--- src/rtl/pipe_stage_buf_pkg.sv ---
// Shared pipeline package: stage-buffer occupancy encoding and default bubble payload.
package pipe_stage_buf_pkg;

    localparam int unsigned DEFAULT_DATA_W = 64;
    localparam int unsigned COUNT_W        = 2;

    // Occupancy state; the encoding doubles as the held-entry count.
    typedef enum logic [COUNT_W-1:0] {
        EMPTY = 2'd0,
        ONE   = 2'd1,
        FULL  = 2'd2
    } bufState_t;

    // Bubble payload shown on an empty stage.
    localparam logic [DEFAULT_DATA_W-1:0] NOP_DEFAULT = '0;

endpackage

--- src/rtl/pipe_slot_reg.sv ---
// One pipeline slot: DATA_W-wide register with load enable, async clear to NOP_VAL.
module pipe_slot_reg
    import pipe_stage_buf_pkg::*;
#(
    parameter int unsigned           DATA_W  = DEFAULT_DATA_W,
    parameter logic [DATA_W-1:0]     NOP_VAL = DATA_W'(NOP_DEFAULT)
) (
    input  logic              clk,
    input  logic              rst,
    input  logic              load,
    input  logic [DATA_W-1:0] d,
    output logic [DATA_W-1:0] q
);

    // Capture d on load; reset forces the bubble value.
    always_ff @(posedge clk or posedge rst) begin
        if (rst) begin
            q <= NOP_VAL;
        end else if (load) begin
            q <= d;
        end
    end

endmodule

--- src/rtl/pipe_stage_buf.sv ---
// Pipeline stage buffer: two-entry skid buffer (SKID=1) or single slot (SKID=0),
// with stall freeze and flush.
module pipe_stage_buf
    import pipe_stage_buf_pkg::*;
#(
    parameter int unsigned       DATA_W  = DEFAULT_DATA_W,
    parameter int unsigned       SKID    = 1,
    parameter logic [DATA_W-1:0] NOP_VAL = DATA_W'(NOP_DEFAULT)
) (
    input  logic              clk,
    input  logic              rst,
    input  logic              i_valid,
    output logic              o_ready,
    input  logic [DATA_W-1:0] i_data,
    output logic              o_valid,
    input  logic              i_ready,
    output logic [DATA_W-1:0] o_data,
    input  logic              i_stall,
    input  logic              i_flush,
    output logic [1:0]        o_count
);

    bufState_t         stateQ;
    bufState_t         nextState;
    logic              accept;
    logic              release_;
    logic              headLoad;
    logic [DATA_W-1:0] headD;
    logic              skidLoad;
    logic [DATA_W-1:0] skidD;
    logic [DATA_W-1:0] skidQ;

    // Status decoded straight from the state register.
    assign o_valid = (stateQ != EMPTY);
    assign o_count = 2'(stateQ);

    // Ready: SKID=1 looks only at registered state; SKID=0 lets a releasing slot refill.
    generate
        if (SKID != 0) begin : gSkidReady
            assign o_ready = ~rst & ~i_stall & (stateQ != FULL);
        end else begin : gSlotReady
            assign o_ready = ~rst & ~i_stall & (~o_valid | i_ready);
        end
    endgenerate

    assign accept   = i_valid & o_ready;
    assign release_ = o_valid & i_ready & ~i_stall;

    // State register.
    always_ff @(posedge clk or posedge rst) begin
        if (rst) begin
            stateQ <= EMPTY;
        end else begin
            stateQ <= nextState;
        end
    end

    // Next-state: flush wins over everything, including a stalled cycle.
    always_comb begin
        nextState = stateQ;
        if (i_flush) begin
            nextState = EMPTY;
        end else begin
            case (stateQ)
                EMPTY: if (accept) nextState = ONE;
                ONE: begin
                    if (accept && !release_)      nextState = FULL;
                    else if (!accept && release_) nextState = EMPTY;
                end
                FULL: if (release_) nextState = ONE;
                default: nextState = EMPTY;
            endcase
        end
    end

    // Slot controls: head always holds the oldest entry, freed slots return to NOP_VAL.
    always_comb begin
        headLoad = 1'b0;
        headD    = NOP_VAL;
        skidLoad = 1'b0;
        skidD    = NOP_VAL;
        if (i_flush) begin
            headLoad = 1'b1;
            skidLoad = 1'b1;
        end else begin
            case (stateQ)
                EMPTY: begin
                    if (accept) begin
                        headLoad = 1'b1;
                        headD    = i_data;
                    end
                end
                ONE: begin
                    if (accept && release_) begin
                        headLoad = 1'b1;
                        headD    = i_data;
                    end else if (accept) begin
                        skidLoad = 1'b1;
                        skidD    = i_data;
                    end else if (release_) begin
                        headLoad = 1'b1;
                    end
                end
                FULL: begin
                    if (release_) begin
                        headLoad = 1'b1;
                        headD    = skidQ;
                        skidLoad = 1'b1;
                    end
                end
                default: begin
                    headLoad = 1'b1;
                    skidLoad = 1'b1;
                end
            endcase
        end
    end

    // Head slot drives o_data directly.
    pipe_slot_reg #(
        .DATA_W  (DATA_W),
        .NOP_VAL (NOP_VAL)
    ) uHead (
        .clk  (clk),
        .rst  (rst),
        .load (headLoad),
        .d    (headD),
        .q    (o_data)
    );

    // Skid slot holds the second entry while the head is blocked.
    pipe_slot_reg #(
        .DATA_W  (DATA_W),
        .NOP_VAL (NOP_VAL)
    ) uSkid (
        .clk  (clk),
        .rst  (rst),
        .load (skidLoad),
        .d    (skidD),
        .q    (skidQ)
    );

endmodule

--- config.mk ---
export PLATFORM = ihp-sg13g2
export DESIGN_NAME = pipe_stage_buf
export DESIGN_NICKNAME = d
export VERILOG_FILES = /design/src/rtl/pipe_stage_buf_pkg.sv /design/src/rtl/pipe_slot_reg.sv /design/src/rtl/pipe_stage_buf.sv
export SDC_FILE = /design/constraint.sdc
export NUM_CORES = 1
export LEC_CHECK = 0
export ABC_AREA = 0
export BUFFER_PORTS_ARGS = -buffer_cell sg13g2_buf_2
export CAP_MARGIN = 20
export CORE_MARGIN = 22
export CORE_UTILIZATION = 45
export CTS_CLUSTER_SIZE = 5
export DETAILED_ROUTE_END_ITERATION = 6
export PLACE_DENSITY = 0.67
export SYNTH_ARGS = -nofsm -noshare
export SYNTH_HDL_FRONTEND = slang
export SYNTH_SLANG_ARGS = --single-unit
--- constraint.sdc ---
create_clock -name clk -period 7 [get_ports clk]
set_input_delay 0.7 -clock clk [delete_from_list [all_inputs] [get_ports clk]]
set_output_delay 0.7 -clock clk [all_outputs]
set_load 0.01 [all_outputs]
## After elaboration in Yosys (flattened, before gate mapping)

Index checks and enable logic that the tools add are counted.
Widths: inputs -> output; s select.

- Equal/unequal tests: 6
- Muxes and demuxes: 23
- Bitwise gates (word level): 7
- Reductions and logical operators: 8

Operator list:

| cell | count |
|---|---|
| $mux 64 | 7 |
| $pmux 64 s3 | 1 |
| $mux 2 | 5 |
| $mux 1 | 7 |
| $ne 3x3->1 const B | 2 |
| $pmux 1 s3 | 2 |
| $pmux 2 s3 | 1 |
| $and 1x1->1 | 5 |
| $ne 4x4->1 const B | 1 |
| $logic_and 1x1->1 | 3 |
| $reduce_and 3->1 | 1 |
| $eq 2x1->1 const B | 1 |
| $eq 2x2->1 const B | 1 |
| $logic_not 1->1 | 2 |
| $logic_not 2->1 | 1 |
| $ne 2x2->1 const B | 1 |
| $not 1->1 | 2 |
| $reduce_bool 2->1 | 1 |

- Register bits after elaboration: 130
- Input port bits: 70
- Logic and storage cells: 47

## Depth between registers and ports, before layout

Gate-level depths: netlist of run 1.

- Depth after elaboration: 10
- Depth in mapped cells: 8
- Depth with buffers taken out: 4

## Modules after synthesis

A second synthesis of run 1 with hierarchy kept.

- Cells, all modules: 586
- Area total of the unflattened synthesis: 12,415.9 um2

Modules (own cells, without submodules):

| module | instances | cells each | area an instance (um2) | seq. area each (um2) |
|---|---|---|---|---|
| pipe_slot_reg | 2 | 136 | 4,626.7 | 3,135.3 |
| pipe_stage_buf | 1 | 314 | 3,162.5 | 98.0 |

## Worst setup path after synthesis of run 1

OpenSTA, ideal clock, no wires.

- Path kind: input -> output
- From: input port i_stall
- To: output port o_ready
- Arrival time: 0.920 ns
- Required time: 6.300 ns
- Setup slack: 5.380 ns
- Stages: 2
- Cell sequence: buf_8 -> nor3_1

- Cells in the longest elaborated chain, start to end: 3

RTL lines:

| element | RTL line | text |
|---|---|---|
| start: declaration | pipe_stage_buf.sv:18 | `input logic i_stall,` |
| $not 1->1 | pipe_stage_buf.sv:40 | `assign o_ready = ~rst & ~i_stall & (stateQ != FULL);` |
| $and 1x1->1 (2 in series) | pipe_stage_buf.sv:40 |  |
| end: declaration | pipe_stage_buf.sv:13 | `output logic o_ready,` |

No other way between the ends.

## Worst setup path in the final report of run 1

- From: input port i_valid
- To: register uSkid.q[46]

- Cells in the longest elaborated chain, start to end: 5
- Elaborated cells on any way between the ends: 10

RTL lines:

| element | RTL line | text |
|---|---|---|
| start: declaration | pipe_stage_buf.sv:12 | `input logic i_valid,` |
| $and 1x1->1 (*) | pipe_stage_buf.sv:46 | `assign accept = i_valid & o_ready;` |
| $mux 1, or another cell as far along | pipe_stage_buf.sv:97 | `end else if (accept) begin` |
| $mux 1 / $mux 64 (equally long branches) | pipe_stage_buf.sv:94 | `if (accept && release_) begin` |
| $pmux 1 s3 / $mux 64 (equally long branches) | pipe_stage_buf.sv:86 | `case (stateQ)` |
| $mux 1 / $mux 64 (equally long branches) | pipe_stage_buf.sv:82 | `if (i_flush) begin` |
| end signal: assignment | pipe_slot_reg.sv:18 | `q <= NOP_VAL;` |
| end signal: assignment | pipe_slot_reg.sv:20 | `q <= d;` |
| end: declaration | pipe_slot_reg.sv:12 | `output logic [DATA_W-1:0] q` |

Every way passes the cells marked *; elsewhere a longest branch is shown, timed or not.
A chain may end at the register's enable or synchronous reset.

==> results by group, run 1 <==
Placement
  – Pre-CTS WS: 4470 ps
  – Half-perimeter wire length after placement: 19,900 um
  – RePlAce Congestion: 0.547
  – Port buffer count: between 100 and 150
  – Number of placed cells counting well taps: 849

CTS
  – Clock tree sinks: 130
  – TritonCTS buffer count: around 50
  – Longest Clk Path Bufs: 3
  – # resized after CTS: 0
  – Clock-pin slew on the worst setup and hold paths: about 20 ps
  – Depth of the CTS H-tree: 5
  – Post-CTS Hold Buffers: 0
  – Total setup buffers inserted after CTS: 0
  – Clock tree from TritonCTS: built
  – Source-to-sink clock delay at the later pin of the worst-skew pair: 370 ps
  – Cell at the root of the clock tree: buf_8

Detailed routing
  – First-pass detailed-route iteration total: 5
  – DRC violations left: 0
  – Routed wirelength normalized by instance count: around 28 um
  – Initial DRC Count: 350
  – DR vias: 5,622
  – Per-cell via count in the routed design: 6.25
  – Remaining number of nets flagged by the antenna check after routing: 0
  – Drt total wl: 25,200 um

STA
  – Total count of hold-check failures in the final report: 0
  – RSZ-0062 raised after global routing: no
  – Max-fanout violation count: 1
  – Setup violation total in the final timing report: 0
  – Max Fclk: 465 MHz
  – Crit path setup slack, layout: 4850 ps
  – Share of the clock period used by the worst path: 30.7%
  – Worst-case headroom to the max-slew limit: 82.1%
  – Setup clock skew after layout: between 5 and 6 ps
  – Total Negative Setup Slacks: 0 ps
  – Worst-margin pin slew: 449 ps
  – Clock period minus final worst setup slack: 2150 ps
  – Final Max Slew Viols: 0

Synthesis
  – Mean area per synthesized cell: 17.0 sq um
  – Synth Cell Area: between 10,000 and 15,000 sq um
  – Cell with the most instances after synthesis: dfrbpq_1
  – Commonest cells in the synthesized netlist: dfrbpq_1, a21oi_1, o21ai_1
  – Share of the synthesized area in the top cell type: a little under three fifths
  – Post-synthesis sequential element count: 130
  – Sequential element share of the synthesized area: between 50% and 60%
  – Post-synthesis net count: 746
  – Number of standard cells after synthesis: 676
  – Synth unique cells: 21
  – Largest cells by area after synthesis: dfrbpq_1, a21o_1, nand4_1, a21oi_1, o21ai_1
  – Cell type contributing the most total cell area after synthesis: dfrbpq_1
  – Number of warnings issued by yosys: 1
  – Post-synth top flop: dfrbpq_1

Cells and area
  – Fraction of final layout cells with drive strength greater than 1: 21.0%
  – Relative area change from synthesis to final layout: 23.6%
  – Antenna Diode Count: 0
  – Final net count: 970
  – Non-filler cells, final: 900

Outcome
  – Result of the run: finished, violations left
  – Failing checks: fanout limit

Floorplanning
  – Number of rows in the core area: 42
  – Die footprint: a little over 40,000 sq um
  – Area inside the core boundary: 25,400 sq um
  – Die height: ~200 um
  – Num tapcells: 0
  – Die W: 204 um
  – Number of ports placed on the die boundary: 138
  – Effective utilization at floorplan: between 40% and 50%

Global routing
  – Pin count of the biggest net entering global routing: 17
  – Initial antenna violation count: 0
  – Overall Global Routing Usage: 8.13%
  – Global route total overflow: 0
  – Vias in the first global route: 5,875
  – First-pass GRT wire length: 39,600 um

Pwr
  – Pleak: 784 nW
  – PwrDens: 145 nW/um^2
  – IR Drop Worst-Case VDD: between 1 and 1.5 mV

Critical path
  – Endpoint class of the critical path: register
  – Crit Path Class: in2reg
  – CP required: 7240 ps
  – Startpoint types: input port
  – Largest driver fanout on the critical path: 8
  – Arrival @ worst endpoint: 2390 ps

Hold path
  – Type of the worst min-delay path: reg2reg

Run
  – Maxcap violations: 0
==> kinds of logic (layout without fill, tap and decap cells) <==
| group | Yosys count | count (layout) | share of synthesized area (%) |
|---|---|---|---|
| AND/OR/NAND/NOR | 209 | 209 | 16.6 |
| AO/OA/AOI/OAI | 201 | 201 | 17.9 |
| buffers and inverters | 135 | 359 | 10.1 |
| flip-flops | 130 | 130 | 55.3 |
| XOR/XNOR | 1 | 1 | 0.126 |
==> routing by layer <==
layer / vias to the layer above / track usage [%] / wire [um]
Metal5: - / 0 / 0
Metal4: 0 / 0.0320 / 753
Metal3: 155 / 12.7 / 10900
Metal2: 2575 / 20.7 / 13500
Metal1: 2892 / - / -
==> final timing paths <==
path,from,end,slack [ps],cells past startpoint
worst max-delay path,i_valid,uSkid.q[46],4850,9
worst min-delay path,uSkid.q[34],uSkid.q[34],290,2
worst max register to register,o_count[1],uSkid.q[46],5050,10
worst min register to register,uSkid.q[34],uSkid.q[34],290,2
max in group asynchronous,rst,uSkid.q[14],5350,6
min in group asynchronous,rst,o_count[1],690,2
==> placed cells by master (no fill, tap or decap) <==
master	synthesis	routed
buf_1	12	104
buf_2	36	137
buf_8	10	33
dfrbpq_1	130	130
inv_1	67	69
buf_16	0	16
nand3_1	66	66
a221oi_1	1	1
o21ai_1	68	68
nor4_2	1	1
nand4_1	64	64
a21o_1	64	64
nand2b_1	3	3
or2_1	3	3
nand2_1	65	65
nor2b_2	2	2
a21oi_1	68	68
nor3_1	1	1
nor2b_1	1	1
nor2_1	3	3
xnor2_1	1	1
==> stage by stage <==
step | total power, mW | util [%] | hold slack [ps] | instance area, sq um
floorplan | 1.09 | - | 276 | 11500
global placement | 1.12 | 50.1 | 287 | 12700
detailed placement | 1.12 | 50.1 | 289 | 12700
CTS | 2.08 | 56.1 | 297 | 14200
global route | 2.12 | 56.1 | 309 | 14200
finish | 2.06 | 56.1 | 294 | 14200
==> power by group <==
group	internal (mW)	switching, mW	total [mW]
Combinational	0.0321	0.0557	0.0879
Clock	0.677	0.271	0.949
Sequential	1.02	0.00444	1.03
Total	1.73	0.331	2.06
==> sequential cells by signal, summed over array words and instances, names as in the netlist <==
name	flops
o_count	2
uHead.q	64
uSkid.q	64
==> critical path, cell delays in order <==
cell     delay (ps)
buf_2            60
nor2b_1         210
a21oi_1         110
o21ai_1         380
buf_1           250
buf_1           200
buf_1           200
buf_1           200
o21ai_1          80
==> final cells by class <==
class | instances | area [sq um]
fill | 1394 | 11100
sequential | 130 | 6370
multi-input combinational | 411 | 3980
timing repair buffer | 241 | 2000
clock buffer | 49 | 1500
inverter | 67 | 365
clock inverter | 2 | 10.9
(Power assumes the default switching activity.)
==> run 2: changes to the inputs <==
--- a/config.mk
+++ b/config.mk
@@ -12,7 +12,7 @@
 export CORE_UTILIZATION = 45
 export CTS_CLUSTER_SIZE = 5
 export DETAILED_ROUTE_END_ITERATION = 6
-export PLACE_DENSITY = 0.67
+export PLACE_DENSITY = 0.7
 export SYNTH_ARGS = -nofsm -noshare
 export SYNTH_HDL_FRONTEND = slang
 export SYNTH_SLANG_ARGS = --single-unit
==> constraint.sdc (replaced) <==
create_clock -name clk -period 1.8 [get_ports clk]
set_input_delay 0.18 -clock clk [delete_from_list [all_inputs] [get_ports clk]]
set_output_delay 0.18 -clock clk [all_outputs]
set_load 0.01 [all_outputs]
==> run 2 against run 1 <==
Against the previous run: utilization up 5.2 points; sequential share of layout area is 3.8 points lower; cell area rose by 9.3%; largest power group unchanged; die area stayed put; global-route usage increased by 0.56 points; register-to-register slack got worse by 4700 ps; worst hold slack got worse by 200 ps; the flow still finishes with violations (fanout limit); clock skew grew 4.9 ps; non-clock buffer count grew 88; critical path type is now reg2reg; routed wire length up 7.6%.
==> results by group, run 2 (synthesis gave the netlist of run 1 again) <==
Outcome
  – Result of the run: finished, violations left
  – Failing checks: fanout limit

STA
  – Total count of hold-check failures in the final report: 0
  – Setup violation total in the final timing report: 0
  – Crit path setup slack, layout: between 300 and 400 ps
  – Final Max Slew Viols: 0
  – Worst-margin pin slew: 467 ps
  – Total Negative Setup Slacks: 0 ps
  – Share of the clock period used by the worst path: 81.9%
  – Setup clock skew after layout: 9.95 ps
  – Clock period minus final worst setup slack: 1470 ps
  – Max-fanout violation count: 1
  – Max Fclk: between 600 and 700 MHz
  – RSZ-0062 raised after global routing: no
  – Worst-case headroom to the max-slew limit: 81.4%

Floorplanning
  – Die height: 204 um
  – Die W: between 200 and 250 um
  – Num tapcells: 0
  – Number of ports placed on the die boundary: 138
  – Number of rows in the core area: 42
  – Effective utilization at floorplan: 45.4%
  – Area inside the core boundary: 25,400 sq um
  – Die footprint: 41,600 sq um

Critical path
  – Reg2Reg Setup Slack: 330 ps
  – CP required: about 2100 ps
  – Max incr delay on CP: between 400 and 500 ps
  – Crit Path Class: reg2reg
  – Launching instance or port of the critical path: o_count[1]
  – Worst reg2reg startpoint: o_count[1]
  – Arrival @ worst endpoint: 1720 ps
  – Endpoint class of the critical path: register
  – CP endpoint: uHead.q[18]
  – Slowest CP cell: a221oi_1
  – Worst path most repeated cell: buf_1
  – Destination of the worst register-to-register timing path: uHead.q[18]
  – Cell-by-cell listing of the critical path: buf_1 > nand2_1 > o21ai_1 > a221oi_1 > buf_8 > buf_1 > a21o_1
  – Largest driver fanout on the critical path: 8
  – Startpoint types: register
  – Cell count of the worst reg-to-reg path: 7

Hold path
  – Origin of the worst min-delay path: i_ready
  – Type of the worst min-delay path: in2reg

Detailed routing
  – Remaining number of nets flagged by the antenna check after routing: 0
  – Drt total wl: 27,100 um
  – First-pass detailed-route iteration total: 5
  – DRC violations left: 0
  – DR vias: about 6.1k
  – Initial DRC Count: 439
  – Wire length on Metal4: 975 um
  – Routed length on Metal3: 12,000 um
  – Metal2 wire length: 14,100 um
  – Per-cell via count in the routed design: 6.18
  – Routed wirelength normalized by instance count: between 20 and 30 um

CTS
  – Longest Clk Path Bufs: 3
  – Depth of the CTS H-tree: 5
  – Clock-pin slew on the worst setup and hold paths: 20 ps
  – TritonCTS buffer count: 49
  – Source-to-sink clock delay at the later pin of the worst-skew pair: 370 ps
  – Clock tree sinks: between 100 and 150
  – # resized after CTS: 0
  – Post-CTS Hold Buffers: 65
  – Clock tree from TritonCTS: built
  – Cell at the root of the clock tree: buf_8
  – Total setup buffers inserted after CTS: 0

Cells and area
  – Relative area change from synthesis to final layout: 35.1%
  – Final net count: approximately 1.1k
  – Most frequent standard cell in the layout excluding fill and tap cells: buf_2
  – Fraction of final layout cells with drive strength greater than 1: 21.1%
  – Design Area, Final: 15,500 sq um
  – Top library cells by usage in the layout, fill and taps aside: buf_2, dfrbpq_1, buf_1
  – Antenna Diode Count: 0

Global routing
  – Grt Metal2 use: 21.7%
  – Overall Global Routing Usage: 8.69%
  – GRT Metal4 Usage: 0.0853%
  – Most Crowded Layer GR: Metal2
  – Global route total overflow: 0
  – Initial antenna violation count: 0
  – First-pass GRT wire length: 42,000 um
  – Pin count of the biggest net entering global routing: 17
  – GR Metal3 Demand/Resource: 13.9%
  – Vias in the first global route: 6,307

Placement
  – Dpl cell area: 13,000 sq um
  – RePlAce Congestion: roughly 0.55
  – Half-perimeter wire length after placement: 20,400 um
  – Pre-CTS WS: 135 ps
  – Port buffer count: 137

Pwr
  – IR Drop Worst-Case VDD: 9.13 mV
  – Total power consumption of the routed design: 8.15 mW
  – Pleak: ~740 nW
  – PwrDens: 524 nW/um^2

Run
  – Maxcap violations: 0
run 2: cell type report:
type | count | area, sq um
fill | 1259 | 9830
sequential | 130 | 6370
multi-input combinational | 411 | 3980
timing repair buffer | 329 | 3310
clock buffer | 49 | 1500
inverter | 67 | 367
clock inverter | 2 | 10.9
run 2: worst min-delay path by stage:
stage               cells after the start           to
floorplan                               2   uSkid.q[0]
global placement                        2  uSkid.q[47]
detailed placement                      2  uSkid.q[38]
CTS                                     4   o_count[1]
global route                            4   o_count[1]
finish                                  4   o_count[1]
run 2: through the flow:
step	util, %	instances	hold WS [ps]
4_1_cts	61.3	988	76.1
2_1_floorplan	-	676	276
3_5_place_dp	51.1	872	290
3_3_place_gp	51.1	871	287
6_report	61.3	988	90.7
5_1_grt	61.3	988	100
run 2: critical path, delay by kind of cell, from the launching register on:
family	cells	cell delay [ps]
AO/OA/AOI/OAI	3	610
AND/OR/NAND/NOR	1	90
flip-flops	1	190
buffers and inverters	3	480
run 2: metal layers:
layer / part of all wire, % / up-vias
Metal1: - / 3083
Metal2: 52 / 2816
Metal3: 44 / 202
Metal5: 0 / -
Metal4: 3.6 / 0
run 2: power breakdown:
| group | internal (mW) | total [mW] | switching (mW) |
|---|---|---|---|
| combinational | 0.216 | 0.456 | 0.240 |
| clock | 2.63 | 3.69 | 1.06 |
| sequential | 3.98 | 4.00 | 0.0178 |
| total | 6.83 | 8.15 | 1.32 |
==> run 3: changes to the inputs <==
--- a/config.mk
+++ b/config.mk
@@ -12,7 +12,7 @@
 export CORE_UTILIZATION = 45
 export CTS_CLUSTER_SIZE = 5
 export DETAILED_ROUTE_END_ITERATION = 6
-export PLACE_DENSITY = 0.7
+export PLACE_DENSITY = 0.67
 export SYNTH_ARGS = -nofsm -noshare
 export SYNTH_HDL_FRONTEND = slang
 export SYNTH_SLANG_ARGS = --single-unit
==> constraint.sdc (replaced) <==
create_clock -name clk -period 1.4 [get_ports clk]
set_input_delay 0.14 -clock clk [delete_from_list [all_inputs] [get_ports clk]]
set_output_delay 0.14 -clock clk [all_outputs]
set_load 0.01 [all_outputs]
==> run 3 against run 2 <==
Against the previous run: largest power group unchanged; critical path type is now reg2out; routed wire length increased by 1.5%; final cell count increased by 0.81%; the run still ends with fanout limit unresolved; highest routed layer is now Metal5; flip-flop and latch count unchanged; sequential share of layout area decreased by 0.37 points.
==> results by group, run 3 (synthesis gave the netlist of run 1 again) <==
Outcome
  – Result of the run: finished, violations left
  – Failing checks: fanout limit

Detailed routing
  – Drt total wl: 27,500 um
  – Routed wirelength normalized by instance count: 27.6 um
  – Initial DRC Count: between 300 and 400
  – DR vias: a little over 6k
  – First-pass detailed-route iteration total: 5
  – Per-cell via count in the routed design: 6.18
  – DRC violations left: 0
  – Remaining number of nets flagged by the antenna check after routing: 0

STA
  – Worst-margin pin slew: 270 ps
  – Setup clock skew after layout: around 5.5 ps
  – Setup violation total in the final timing report: 0
  – Total Negative Setup Slacks: 0 ps
  – Worst-case headroom to the max-slew limit: 89.2%
  – Crit path setup slack, layout: 104 ps
  – RSZ-0062 raised after global routing: no
  – Total count of hold-check failures in the final report: 0
  – Share of the clock period used by the worst path: about 90%
  – Max-fanout violation count: 1
  – Clock period minus final worst setup slack: 1300 ps
  – Max Fclk: around 770 MHz
  – Final Max Slew Viols: 0

Floorplanning
  – Area inside the core boundary: 25,400 sq um
  – Num tapcells: 0
  – Number of ports placed on the die boundary: 138
  – Die footprint: 41,600 sq um
  – Effective utilization at floorplan: a little under half
  – Die W: approximately 200 um
  – Number of rows in the core area: 42
  – Die height: 204 um

CTS
  – Clock-pin slew on the worst setup and hold paths: about 20 ps
  – Source-to-sink clock delay at the later pin of the worst-skew pair: approximately 370 ps
  – TritonCTS buffer count: 49
  – Clock tree sinks: between 100 and 150
  – Clock tree from TritonCTS: built
  – Cell at the root of the clock tree: buf_8
  – Longest Clk Path Bufs: 3
  – Depth of the CTS H-tree: 5

Critical path
  – CP required: ~1300 ps
  – Crit Path Class: reg2out
  – Largest driver fanout on the critical path: 7
  – Arrival @ worst endpoint: between 1000 and 1500 ps
  – Endpoint class of the critical path: output pin
  – Startpoint types: register

Cells and area
  – Relative area change from synthesis to final layout: 36.3%
  – Top library cells by usage in the layout, fill and taps aside: buf_2, dfrbpq_1, buf_1
  – Fraction of final layout cells with drive strength greater than 1: between 20% and 30%
  – Final net count: 1,066
  – Antenna Diode Count: 0
  – Most frequent standard cell in the layout excluding fill and tap cells: buf_2
  – Non-filler cells, final: 996

Run
  – Maxcap violations: 0

Placement
  – RePlAce Congestion: 0.547
  – Port buffer count: 137
  – Pre-CTS WS: -82.6 ps
  – Half-perimeter wire length after placement: 20,600 um
  – Number of placed cells counting well taps: 878

Pwr
  – PwrDens: 668 nW/um^2
  – IR Drop Worst-Case VDD: ~16 mV
  – Pleak: a little over 700 nW

Global routing
  – First-pass GRT wire length: between 40,000 and 50,000 um
  – Global route total overflow: 0
  – Vias in the first global route: between 6k and 7k
  – Initial antenna violation count: 0
  – Pin count of the biggest net entering global routing: 17
  – Overall Global Routing Usage: 8.77%

Hold path
  – Type of the worst min-delay path: in2reg
-- run 3: cell count changes in the layout (fill, tap and decap cells not counted) --
cell | previous run | this run
inv_2 | 1 | 0
dfrbpq_2 | 0 | 1
nor2_2 | 0 | 1
buf_1 | 109 | 93
buf_2 | 150 | 169
inv_4 | 0 | 1
nor2_1 | 3 | 2
buf_8 | 36 | 37
dfrbpq_1 | 130 | 129
dlygate4sd3_1 | 65 | 64
buf_4 | 2 | 7
-- run 3: path summary, 6_finish.rpt --
check,slack (ps),startpoint,to,cells after the start
worst max-delay path,100,o_count[1],o_ready,5
worst min-delay path,40,i_flush,uHead.q[3],3
worst max register to register,120,o_count[1],uHead.q[56],7
worst min register to register,290,uSkid.q[4],uSkid.q[4],2
max in group asynchronous,830,rst,uSkid.q[40],4
min in group asynchronous,160,rst,uHead.q[51],3
-- run 3: worst max-delay path, cell delays in order (launching register included) --
cell      delay, ps
dfrbpq_1        220
buf_4           140
nor2b_2         150
buf_4           150
nor3_1           40
buf_2            90
-- run 3: repair_timing --
action                                  in CTS  in global routing
hold buffers                                64                  0
resized for setup                            3                 19
pin swaps                                    1                  3
endpoints found under the setup margin      32                 52
hold endpoints to repair                    64                  0
setup buffers                                0                  3
-- run 3: stage by stage --
| stage | hold WS, ps | area (sq um) | total power [mW] | util (%) |
|---|---|---|---|---|
| after floorplan | 236 | 11500 | 5.44 | - |
| after global placement | 287 | 13000 | 5.64 | 51.3 |
| after detailed placement | 288 | 13000 | 5.66 | 51.4 |
| after CTS | 22.3 | 15600 | 10.5 | 61.5 |
| after global routing | 33.1 | 15700 | 10.8 | 61.8 |
| final | 43.2 | 15700 | 10.5 | 61.8 |
-- run 3: power breakdown --
part           internal [mW]  switching [mW]
logic                  0.286           0.313
registers               5.12          0.0241
clock network           3.38            1.35
total                   8.79            1.69
-- run 3: cell type report --
| class | count | area [sq um] |
|---|---|---|
| inverters | 67 | 370 |
| fillers | 1283 | 9680 |
| multi-input cells | 411 | 3990 |
| clock buffers | 49 | 1500 |
| flip-flops and latches | 130 | 6370 |
| repair buffers | 337 | 3450 |
| clock inverters | 2 | 10.9 |
-- run 3: per-layer routing --
layer   wire length [um]  track usage, %  up-vias
Metal2             14900            22.8     2848
Metal3             11600            13.3      206
Metal4               932           0.171        2
Metal5                 2               0        -
Metal1                 -               -     3101
